$ cat src/rtl/clk_divider_mc.sv
// clk_divider_mc: multi-channel programmable clock divider.
// Each channel divides clk by an N-bit divisor D with an N-bit high time H.
// New divisors are staged in a per-channel shadow and take effect only at a
// period boundary, so clkout never produces a runt pulse.
//
// Ports:
//   clk        system clock (rising edge)
//   n_reset    asynchronous active-low reset
//   enable     per-channel run enable; low freezes the channel
//   sync_i     one-cycle pulse; restarts every enabled running channel
//   cfg_valid  config request valid
//   cfg_ready  config accepted when cfg_valid && cfg_ready (combinational)
//   cfg_ch     target channel of the config request
//   cfg_div    new divisor D (period in clk cycles)
//   cfg_high   new high time H (clk cycles high per period)
//   clkout     divided clocks, registered
//   tick       one-cycle pulse at the start of each period, registered
module clk_divider_mc #(
    parameter int unsigned NCH      = 4,
    parameter int unsigned N        = 8,
    parameter int unsigned DEF_DIV  = 4,
    parameter int unsigned DEF_HIGH = 2
) (
    input  logic                                clk,
    input  logic                                n_reset,
    input  logic [NCH-1:0]                      enable,
    input  logic                                sync_i,
    input  logic                                cfg_valid,
    output logic                                cfg_ready,
    input  logic [((NCH > 1) ? $clog2(NCH) : 1)-1:0] cfg_ch,
    input  logic [N-1:0]                        cfg_div,
    input  logic [N-1:0]                        cfg_high,
    output logic [NCH-1:0]                      clkout,
    output logic [NCH-1:0]                      tick
);

    localparam int unsigned CW = (NCH > 1) ? $clog2(NCH) : 1;

    logic [NCH-1:0][N-1:0] cnt_q,   cnt_d;
    logic [NCH-1:0][N-1:0] div_q,   div_d;
    logic [NCH-1:0][N-1:0] high_q,  high_d;
    logic [NCH-1:0][N-1:0] sdiv_q,  sdiv_d;
    logic [NCH-1:0][N-1:0] shigh_q, shigh_d;
    logic [NCH-1:0]        pending_q, pending_d;
    logic [NCH-1:0]        started_q, started_d;
    logic [NCH-1:0]        clk_q,     clk_d;
    logic [NCH-1:0]        tick_q,    tick_d;

    logic [N-1:0] nd;
    logic [N-1:0] nh;
    logic         acc;
    logic         stopped;

    // Ready reflects the addressed channel's shadow; out-of-range channels
    // are always ready so their requests are silently dropped.
    always_comb begin
        cfg_ready = 1'b1;
        for (int c = 0; c < NCH; c++) begin
            if (cfg_ch == CW'(c)) begin
                cfg_ready = !pending_q[c];
            end
        end
    end

    // Per-channel next-state: count, wrap, apply shadow, accept config.
    always_comb begin
        cnt_d     = cnt_q;
        div_d     = div_q;
        high_d    = high_q;
        sdiv_d    = sdiv_q;
        shigh_d   = shigh_q;
        pending_d = pending_q;
        started_d = started_q;
        clk_d     = clk_q;
        tick_d    = '0;
        nd        = '0;
        nh        = '0;
        acc       = 1'b0;
        stopped   = 1'b0;
        for (int c = 0; c < NCH; c++) begin
            acc     = cfg_valid && cfg_ready && (cfg_ch == CW'(c));
            stopped = (div_q[c] < N'(2));
            if (enable[c]) begin
                if (stopped) begin
                    cnt_d[c]     = '0;
                    clk_d[c]     = 1'b0;
                    started_d[c] = 1'b0;
                    // A stopped channel has no period to protect, so a
                    // staged or freshly offered config loads immediately.
                    if (pending_q[c] || acc) begin
                        nd = pending_q[c] ? sdiv_q[c]  : cfg_div;
                        nh = pending_q[c] ? shigh_q[c] : cfg_high;
                        div_d[c]     = nd;
                        high_d[c]    = nh;
                        pending_d[c] = 1'b0;
                        if (nd >= N'(2)) begin
                            started_d[c] = 1'b1;
                            tick_d[c]    = 1'b1;
                            clk_d[c]     = (nh != '0);
                        end
                    end
                end else if (sync_i || !started_q[c] ||
                             (cnt_q[c] == div_q[c] - N'(1))) begin
                    nd = pending_q[c] ? sdiv_q[c]  : div_q[c];
                    nh = pending_q[c] ? shigh_q[c] : high_q[c];
                    div_d[c]     = nd;
                    high_d[c]    = nh;
                    pending_d[c] = 1'b0;
                    cnt_d[c]     = '0;
                    if (nd >= N'(2)) begin
                        started_d[c] = 1'b1;
                        tick_d[c]    = 1'b1;
                        clk_d[c]     = (nh != '0);
                    end else begin
                        started_d[c] = 1'b0;
                        clk_d[c]     = 1'b0;
                    end
                end else begin
                    cnt_d[c] = cnt_q[c] + N'(1);
                    clk_d[c] = ((cnt_q[c] + N'(1)) < high_q[c]);
                end
            end
            // Stage the request unless it was consumed directly above; a
            // request on a wrap edge therefore waits for the next wrap.
            if (acc && !(enable[c] && stopped)) begin
                sdiv_d[c]    = cfg_div;
                shigh_d[c]   = cfg_high;
                pending_d[c] = 1'b1;
            end
        end
    end

    // State registers.
    always_ff @(posedge clk or negedge n_reset) begin
        if (!n_reset) begin
            for (int c = 0; c < NCH; c++) begin
                cnt_q[c]   <= '0;
                div_q[c]   <= N'(DEF_DIV);
                high_q[c]  <= N'(DEF_HIGH);
                sdiv_q[c]  <= '0;
                shigh_q[c] <= '0;
            end
            pending_q <= '0;
            started_q <= '0;
            clk_q     <= '0;
            tick_q    <= '0;
        end else begin
            cnt_q     <= cnt_d;
            div_q     <= div_d;
            high_q    <= high_d;
            sdiv_q    <= sdiv_d;
            shigh_q   <= shigh_d;
            pending_q <= pending_d;
            started_q <= started_d;
            clk_q     <= clk_d;
            tick_q    <= tick_d;
        end
    end

    assign clkout = clk_q;
    assign tick   = tick_q;

endmodule

$ cat config.mk
export PLATFORM = ihp-sg13g2
export DESIGN_NAME = clk_divider_mc
export DESIGN_NICKNAME = d
export VERILOG_FILES = /design/src/rtl/clk_divider_mc.sv
export SDC_FILE = /design/constraint.sdc
export NUM_CORES = 1
export LEC_CHECK = 0
export BUFFER_PORTS_ARGS = -buffer_cell sg13g2_buf_2
export CORE_MARGIN = 18
export CORE_UTILIZATION = 50
export DETAILED_ROUTE_END_ITERATION = 10
export PLACE_DENSITY = 0.75
export REMOVE_ABC_BUFFERS = 1
export SKIP_LAST_GASP = 1
export SYNTH_ARGS = -nofsm -noshare
export SYNTH_HDL_FRONTEND = slang
export SYNTH_SLANG_ARGS = --single-unit
$ cat constraint.sdc
create_clock -name clk -period 2.85 [get_ports clk]
set_input_delay 0.1425 -clock clk [delete_from_list [all_inputs] [get_ports clk]]
set_output_delay 0.1425 -clock clk [all_outputs]
set_load 0.1 [all_outputs]
==> metrics, run 1 <==
count of final hold-check violations 0; CTS tree built; HPWL Detailed 30,600 um; Worst EP required 3.10 ns; YS warnings 1; Slew @ Worst Pin 0.427 ns; Worst Hold Class input pin to register; GP Congestion 0.480; CTS sink cnt 176; die area 56,800 um^2; Worst-Skew Late Latency 0.37 ns; DRC 0; die height 238 um; core area 40,400 um^2; DRT Pass-1 Iters 5; Worst R2R Start div_q[5]; Worst Setup Start Kind register; Setup Buffers After CTS 0; pins over their fanout limit 1; WHS 0.0105 ns; post-synthesis sequential area ratio 42.2%; CP endpoint kind register; Syn Inst Count 1,378; final setup TNS 0 ns; Hold EP sdiv_q[5]; design area 22,100 um^2; Synth area leader dfrbpq_1; global-route wire length before repair 65,200 um; WHS Path Cells 3; grt total ovfl 0; routed vias/inst 6.93; Max VDD drop 0.00557 V; CTS buffer count 49; dominant cells by area after synthesis dfrbpq_1 (42%), o21ai_1 (6.1%), mux2_1 (5.1%), a21oi_1 (4.6%), a21o_1 (3.9%); Inserted Diodes 0; cts repair resizes 0; reg2reg end div_q[2]; Longest Clk Path Bufs 3; DP Area 20,400 um^2; flop2flop setup slack 0.73 ns; CTS root buffer buf_8; Ports 35; Area growth syn-to-layout 7.83%; fmax 0.472 GHz; DR iter-0 viols 689; post-synth cell types 39; final WL 41,000 um; synthesized area per cell 14.8 um^2; Fillers 2,191; Metal2 WL 20,800 um; Die Wd 238 um; Core Util, Final 54.6%; num rows 53; #FFs+latches synth 176; largest net degree at the start of global routing 17; Hold Buf Count CTS 5; max_cap viols 0; Tapcell Cnt 0; # H-tree levels 5; Metal3 routed WL 17,900 um; RSZ-0062 raised after global routing no; Arr. time, crit path 2.37 ns; Rel. slew slack 83.0%; Final Setup Violations 0; Starting Density 50.6%; crit share post-route 74.4%; Reg clk slew, reported paths 0.03 ns; pwr dens 420 nW/um^2; leading cell type in the layout, fill and taps excluded dfrbpq_1; status finished with violations; I/O Buffers 34; Slew Viols, Final 0; WS Path Type register to register; Metal4 wire len 2220 um; initial antenna violation count 0; synthesized area 20,500 um^2; vias in the first global route 9,958; CP Max Fanout 8; most frequent cells in the layout dfrbpq_1 (176), o21ai_1 (137), buf_1 (110); Total GRT Usage 9.42%; vias 10,100; Antenna Nets Post-Route 0; hold_sp cfg_div[5]; drt wl/cell 28.0 um; nets 1,476; share of layout cells above drive strength 1 8.06%; Setup Skew 0.00826 ns; Reg2Reg Depth 10; Yosys top cell area share 42.2%; crit path time final 2.12 ns; Lkg Pwr 1280 nW; failing checks max-fanout violations
==> report_power, final <==
| part | switching [mW] | internal [mW] |
|---|---|---|
| combinational | 1.10 | 0.885 |
| clock | 0.837 | 1.68 |
| sequential | 0.486 | 4.28 |
| total | 2.42 | 6.85 |
==> critical path, cell delays in order, from the launching register on <==
cell and delay (ns):
dfrbpq_1 0.22, nor3_1 0.14, nand3_1 0.24, nor2_1 0.13
xnor2_1 0.11, or4_1 0.23, a221oi_1 0.28, buf_1 0.22
buf_1 0.21, a21oi_1 0.10, a21o_1 0.12
==> flip-flops by register name, summed over array words and instances, names as in the netlist <==
signal / cells
cnt_q: 32
div_q: 32
high_q: 32
sdiv_q: 32
shigh_q: 32
clkout: 4
pending_q: 4
started_q: 4
tick: 4
==> cells by family after synthesis <==
group           synth area share, %
buf+inv                        8.36
flops                          42.2
xor+xnor                       2.41
mux                            5.24
simple gates                   23.0
compound gates                 18.8
==> final cells by class <==
class                           instances  area [um^2]  area share (%)
Timing Repair Buffer                  151         1210            5.50
Sequential cell                       176         8620            39.1
Clock buffer                           49         1500            6.82
Multi-Input combinational cell        979        10100            45.9
Clock inverter                         16         87.1           0.395
Inverter                               93          506            2.30
==> stage by stage <==
stage	cells	setup WS, ns	total power, mW
floorplan	1248	0.585	6.12
global placement	1393	0.864	6.65
detailed placement	1393	0.811	6.73
CTS	1463	0.779	9.25
global route	1464	0.564	9.68
finish	1464	0.729	9.27
==> how the worst max path moves through the flow <==
stage               startpoint   endpoint  slack (ns)  cells after the start
global route          div_q[5]   div_q[1]        0.56                     10
floorplan             div_q[1]   div_q[2]        0.58                      7
CTS                  div_q[17]  div_q[20]        0.78                      9
finish                div_q[5]   div_q[2]        0.73                     10
global placement     div_q[17]  div_q[18]        0.86                      9
detailed placement    div_q[1]   div_q[2]        0.81                     10
==> metal layers <==
layer	GRT usage [%]	vias up	part of all wire [%]
Metal1	-	5073	-
Metal2	23.5	4685	51
Metal3	14.7	378	44
Metal4	0.463	3	5.4
Metal5	0	-	0.081
==> cell usage after synthesis <==
master / number
xor2_1: 12
nor2b_2: 1
a22oi_1: 36
nand2b_1: 30
a21oi_2: 2
nand2b_2: 1
mux4_1: 1
buf_2: 27
nor2b_1: 35
or3_1: 5
a221oi_1: 31
nand3b_1: 13
a21oi_1: 104
nor3_1: 44
buf_16: 2
o21ai_1: 137
and4_1: 4
xnor2_1: 22
nor2_1: 101
inv_1: 93
and3_2: 1
nand3_1: 43
dfrbpq_1: 176
or2_1: 55
nor4_1: 30
nor3_2: 12
nand4_1: 16
and2_1: 18
nor2_2: 15
and3_1: 4
nor4_2: 1
a21o_1: 62
buf_8: 6
or4_1: 7
nand2_2: 1
mux2_1: 57
buf_1: 90
nand2_1: 78
buf_4: 5
Note: power is estimated with default switching activity, not from simulation.
==> run 2: changes to the inputs <==
--- a/config.mk
+++ b/config.mk
@@ -5,6 +5,7 @@
 export SDC_FILE = /design/constraint.sdc
 export NUM_CORES = 1
 export LEC_CHECK = 0
+export ABC_AREA = 1
 export BUFFER_PORTS_ARGS = -buffer_cell sg13g2_buf_2
 export CORE_MARGIN = 18
 export CORE_UTILIZATION = 50
==> constraint.sdc (replaced) <==
create_clock -name clk -period 2.1 [get_ports clk]
set_input_delay 0.105 -clock clk [delete_from_list [all_inputs] [get_ports clk]]
set_output_delay 0.105 -clock clk [all_outputs]
set_load 0.1 [all_outputs]
==> run 2 against run 1 <==
  * The run still ends with max-fanout violations unresolved
  * Worst hold slack improved by 0.043 ns
  * Register-to-register slack got worse by 0.52 ns
  * Combinational power increased by 95%
  * Worst setup slack got worse by 0.52 ns
  * Clock skew increased by 0.0026 ns
  * Non-clock buffer count increased by 22
  * Highest routed layer unchanged
==> metrics, run 2 <==
crit path time final 1.89 ns (-0.229 ns); Longest Clk Path Bufs 3 (unchanged); die height 236 um (-1.0%); global-route wire length before repair 62,800 um (-3.7%); Lkg Pwr 1180 nW (-7.5%); dominant cells by area after synthesis dfrbpq_1 (43%), o21ai_1 (12%), nand2_1 (11%), a21oi_1 (6.0%), inv_1 (5.1%); clock power share 24.6% (-2.6 points); switching part of the total 29.7% (+3.6 points); P_int 9.71 mW (+42%); RSZ-0062 raised after global routing no; Worst-Skew Late Latency 0.38 ns (about the same); largest net degree at the start of global routing 17 (unchanged); leading cell type in the layout, fill and taps excluded nand2_1; vias in the first global route 10,100 (+1.5%); Yosys top cell area share 43.2% (+1.0 points); DRT Pass-1 Iters 4 (-1); count of final hold-check violations 0 (unchanged); #FFs+latches synth 176 (unchanged); Starting Density 51.0% (+0.34 points); post-route worst setup slack 0.208 ns (-0.521 ns); sequential share of power 47.3% (-4.1 points); Metal2 WL 20,000 um (-3.7%); Die Wd 236 um (-1.0%); status finished with violations; sw power 4.10 mW (+69%); CTS sink cnt 176 (unchanged); most frequent cells in the layout nand2_1 (314), o21ai_1 (257), inv_1 (204); GP Congestion 0.496 (+3.3%); final WL 39,300 um (-4.2%); grt total ovfl 0 (unchanged); cts repair resizes 0 (unchanged); most instantiated cells after synthesis nand2_1 (314), o21ai_1 (257), inv_1 (188); CP endpoint kind register; Antenna Nets Post-Route 0 (unchanged); Rel. slew slack 84.2% (+1.2 points); Reg clk slew, reported paths 0.03 ns (about the same); num rows 52 (-1.9%); # H-tree levels 5 (unchanged); CTS tree built; Metal3 routed WL 17,000 um (-5.4%); Arr. time, crit path 2.14 ns (-0.23 ns); WS Path Type register to register; CP Max Fanout 8 (unchanged); fmax 0.529 GHz (+12%); Metal4 wire len 2260 um (+1.8%); Tapcell Cnt 0 (unchanged); crit share post-route 90.1% (+16 points); DRC 0 (unchanged); Syn Inst Count 1,518 (+10%); CTS root buffer buf_8; YS warnings 1 (unchanged); Worst Setup Start Kind register; top sig layer Metal5; post-synth cell types 29 (-26%); HPWL Detailed 29,900 um (-2.3%); Total GRT Usage 9.44% (+0.015 points); routed vias/inst 6.28 (-9.3%); die area 55,600 um^2 (-2.0%); combinational share of power 28.1% (+6.7 points); Max VDD drop 0.0108 V (+94%); pre-CTS setup slack 0.152 ns (-0.659 ns); DP Area 20,400 um^2 (about the same); Inserted Diodes 0 (unchanged); DR iter-0 viols 603 (-12%); Worst Hold Class input pin to register; post-synthesis sequential area ratio 43.2% (+1.0 points); initial antenna violation count 0 (unchanged); synthesized area per cell 13.2 um^2 (-11%); drt wl/cell 23.6 um (-16%); share of layout cells above drive strength 1 6.37% (-1.7 points); Final Setup Violations 0 (unchanged); Synth area leader dfrbpq_1; Ports 35 (unchanged); design area 22,100 um^2 (about the same); synthesized area 20,000 um^2 (-2.4%); core area 39,200 um^2 (-3.1%); Synth Flop Type dfrbpq_1; count leader, synth nand2_1; Worst EP required 2.34 ns (-0.76 ns); Slew @ Worst Pin 0.396 ns (-0.0313 ns); Setup Skew 0.0108 ns (+0.00258 ns); Area growth syn-to-layout 10.5%; pwr dens 626 nW/um^2 (+49%); CTS buffer count 49 (unchanged); nets 1,677 (+14%); failing checks max-fanout violations; I/O Buffers 34 (unchanged); Slew Viols, Final 0 (unchanged); vias 10,500 (+3.1%); pins over their fanout limit 1 (unchanged); max_cap viols 0 (unchanged)
-- run 2: layout make-up --
type,instances,area (um^2)
clock inverter,16,87.1
multi-input combinational,1062,9380
timing repair buffer,173,1440
sequential,176,8620
clock buffer,49,1500
inverter,189,1030
fill,2194,17100
-- run 2: cell families after synthesis --
| logic type | count (synthesis) | share of synthesized area [%] |
|---|---|---|
| compound gates | 416 | 19.3 |
| xor+xnor | 47 | 3.42 |
| buf+inv | 280 | 9.81 |
| flops | 176 | 43.2 |
| mux | 1 | 0.0909 |
| simple gates | 598 | 24.2 |
-- run 2: through the flow --
step / util, % / hold WS (ns) / std cells / power [mW] / TNS [ns]
after floorplan: - / 0.179 / 1427 / 9.22 / -58.22
after global placement: 52.1 / 0.278 / 1593 / 10.2 / 0
after detailed placement: 52.1 / 0.281 / 1593 / 10.3 / 0
after CTS: 56.3 / 0.0332 / 1661 / 13.8 / 0
after global routing: 56.4 / 0.0429 / 1665 / 14.5 / 0
final: 56.4 / 0.0538 / 1665 / 13.8 / 0
-- run 2: path summary, 6_finish.rpt --
path	from	end	slack, ns	depth (start not counted)
hold reg to reg	sdiv_q[21]	sdiv_q[21]	0.29	2
hold / removal	cfg_high[3]	shigh_q[19]	0.05	3
setup reg to reg	div_q[17]	div_q[23]	0.21	12
max in group asynchronous	n_reset	high_q[31]	1.42	4
setup / recovery	div_q[17]	div_q[23]	0.21	12
min in group asynchronous	n_reset	high_q[6]	0.12	2
-- run 2: per-layer routing --
metal | vias to the layer above | track usage, %
Metal4 | 2 | 0.658
Metal1 | 5392 | -
Metal5 | - | 0
Metal3 | 295 | 14.8
Metal2 | 4764 | 23.2
-- run 2: critical path, cell delays in order, from the launching register on --
cell	delay [ns]
dfrbpq_1	0.21
nor2_2	0.10
nand3_1	0.16
nor2_2	0.11
nand2_1	0.11
o21ai_1	0.11
nand2_1	0.07
nor2_1	0.07
nand2_1	0.10
nand3_1	0.12
nand3_1	0.28
buf_1	0.20
o21ai_1	0.11
-- run 2: power groups by stage --
| stage | combinational [mW] | sequential (mW) | clock (mW) |
|---|---|---|---|
| after floorplan | 2.59 | 6.63 | 0 |
| after detailed placement | 3.78 | 6.56 | 0 |
| after global placement | 3.69 | 6.54 | 0 |
| after global routing | 4.34 | 6.62 | 3.58 |
| final | 3.88 | 6.53 | 3.40 |
| after CTS | 3.83 | 6.53 | 3.42 |
-- run 2: repair_timing --
item / in CTS / in global routing
hold buffers: 3 / 0
setup buffers: 0 / 4
endpoints found under the hold margin: 4 / 0
endpoints found under the setup margin: 0 / 27
==> run 3: changes to the inputs <==
--- a/config.mk
+++ b/config.mk
@@ -5,7 +5,7 @@
 export SDC_FILE = /design/constraint.sdc
 export NUM_CORES = 1
 export LEC_CHECK = 0
-export ABC_AREA = 1
+export ABC_AREA = 0
 export BUFFER_PORTS_ARGS = -buffer_cell sg13g2_buf_2
 export CORE_MARGIN = 18
 export CORE_UTILIZATION = 50
==> run 3 against run 2 <==
  * The run still ends with max-fanout violations unresolved
  * Sequential power down 0.8%
  * Cell count down 12%
  * Sequential cell count unchanged
  * Wire length up 6.6%
  * Critical path depth down 1
  * Via count down 1.4%
  * Non-clock buffer count down 14
  * Critical path type unchanged
  * Largest power group unchanged
==> metrics, run 3 (synthesis results as in run 1) <==
count of final hold-check violations 0 (unchanged); crit path cell chain nor2_2 -> and3_2 -> xnor2_1 -> a221oi_1 -> or4_1 -> a221oi_1 -> buf_1 -> buf_1 -> buf_2 -> nor2_1 -> a221oi_1; CTS buffer count 49 (unchanged); Longest Clk Path Bufs 3 (unchanged); Reg clk slew, reported paths 0.03 ns (about the same); DRT Pass-1 Iters 5 (+1); Most common cell on crit path a221oi_1; grt peak-use layer Metal2; Worst Setup Start Kind register; WHS 0.0263 ns (-0.0275 ns); share of layout cells above drive strength 1 8.29% (+1.9 points); Starting Density 50.6% (-0.34 points); # H-tree levels 5 (unchanged); CP startpoint div_q[0]; largest net degree at the start of global routing 17 (unchanged); Ports 35 (unchanged); Metal3 routed WL 18,100 um (+6.4%); DP Area 20,400 um^2 (+0.22%); fmax 0.508 GHz (-4.0%); leading cell type in the layout, fill and taps excluded dfrbpq_1; Worst Hold Class input pin to register; Power Total 12.6 mW (-8.7%); DRC 0 (unchanged); Worst-Skew Late Latency 0.38 ns (about the same); vias 10,300 (-1.4%); Metal4 wire len 2640 um (+17%); Die Wd 238 um (+1.0%); Worst R2R Start div_q[0]; Antenna Nets Post-Route 0 (unchanged); Metal2 WL 21,200 um (+5.6%); final WL 41,900 um (+6.6%); die height 238 um (+1.0%); DR iter-0 viols 798 (+32%); global-route wire length before repair 65,500 um (+4.4%); Area growth syn-to-layout 8.15%; CP Max Fanout 8 (unchanged); Total GRT Usage 9.57% (+0.13 points); num rows 53 (+1.9%); routed vias/inst 7.00 (+12%); Final Setup Violations 0 (unchanged); crit share post-route 93.8% (+3.7 points); pre-CTS setup slack 0.115 ns (-0.0370 ns); design area 22,100 um^2 (+0.24%); status finished with violations; I/O Buffers 34 (unchanged); Lkg Pwr 1260 nW (+6.5%); Setup Skew 0.0171 ns (+0.00630 ns); slowest CP cell or4_1; final cell count without fillers 1,472 (-12%); Inserted Diodes 0 (unchanged); Rel. slew slack 77.5% (-6.7 points); Slew @ Worst Pin 0.565 ns (+0.169 ns); max_cap viols 0 (unchanged); pwr dens 570 nW/um^2 (-8.9%); Worst EP required 2.32 ns (-0.02 ns); final setup TNS 0 ns (unchanged); nets 1,484 (-12%); drt wl/cell 28.4 um (+21%); vias in the first global route 9,799 (-3.0%); WS Path Type register to register; HPWL Detailed 31,400 um (+5.0%); CP endpoint kind register; grt total ovfl 0 (unchanged); die area 56,800 um^2 (+2.1%); GRT Metal4 Usage 0.448% (-0.21 points); Slew Viols, Final 0 (unchanged); CTS sink cnt 176 (unchanged); DP Cell Count 1,401 (-12%); hold_sp cfg_div[3]; initial antenna violation count 0 (unchanged); Core Util, Final 54.8% (-1.6 points); GR Metal3 Demand/Resource 14.6% (-0.17 points); failing checks max-fanout violations; post-route worst setup slack 0.130 ns (-0.0780 ns); Max VDD drop 0.0107 V (-1.2%); most frequent cells in the layout dfrbpq_1 (176), o21ai_1 (137), buf_1 (114); crit path time final 1.97 ns (+0.0780 ns); Largest stage delay, worst path 0.28 ns (about the same); Setup Buffers After CTS 0 (unchanged); Arr. time, crit path 2.19 ns (+0.05 ns); core area 40,400 um^2 (+3.2%); Metal2 usage 24.3% (+1.1 points); pins over their fanout limit 1 (unchanged); Tapcell Cnt 0 (unchanged); CTS tree built; GP Congestion 0.479 (-3.4%); CTS root buffer buf_8; RSZ-0062 raised after global routing no
-- run 3: cell count changes in the layout (fill, tap and decap cells not counted), moves of 18 or more --
cell and change:
nand2_1 -236, o21ai_1 -120, inv_1 -95, mux2_1 +56, or2_1 +55, a21o_1 +48, nand3_1 -34, a221oi_1 +31
a21oi_1 -28, nor3_1 +24, a22oi_1 +23, nor2_1 +18, nor2b_1 +18, xnor2_1 -18
-- run 3: what timing repair did --
| action | 4_1_cts | 5_1_grt |
|---|---|---|
| endpoints found under the setup margin | 0 | 7 |
| hold buffers | 6 | 0 |
| resized for setup | 0 | 1 |
| hold endpoints to repair | 6 | 0 |
-- run 3: final cells by class --
type	instances	area, um^2
sequential	176	8620
multi-input combinational	979	10100
inverter	93	506
timing repair buffer	159	1280
clock buffer	49	1500
clock inverter	16	87.1
fill	2233	18300
-- run 3: path summary, 6_finish.rpt --
check	depth (start not counted)	slack [ns]	endpoint
worst min-delay path	2	0.03	sdiv_q[27]
worst max-delay path	11	0.13	div_q[0]
min in group asynchronous	2	0.14	cnt_q[25]
worst min register to register	1	0.29	div_q[10]
max in group asynchronous	4	1.40	sdiv_q[5]
worst max register to register	11	0.13	div_q[0]
-- run 3: power breakdown --
group / internal (mW) / total (mW) / switching, mW
Sequential: 5.81 / 6.48 / 0.672
Clock: 2.28 / 3.41 / 1.12
Combinational: 1.21 / 2.72 / 1.51
Total: 9.30 / 12.6 / 3.31
-- run 3: layer usage --
layer	vias to the layer above	share of wire (%)
Metal1	5089	-
Metal2	4772	51
Metal5	-	0.021
Metal3	442	43
Metal4	2	6.3
-- run 3: critical path, delay by kind of cell (launching register included) --
kind | cells | cell delay (ns)
buf+inv | 3 | 0.45
flops | 1 | 0.22
simple gates | 4 | 0.63
compound gates | 3 | 0.41
xor+xnor | 1 | 0.09
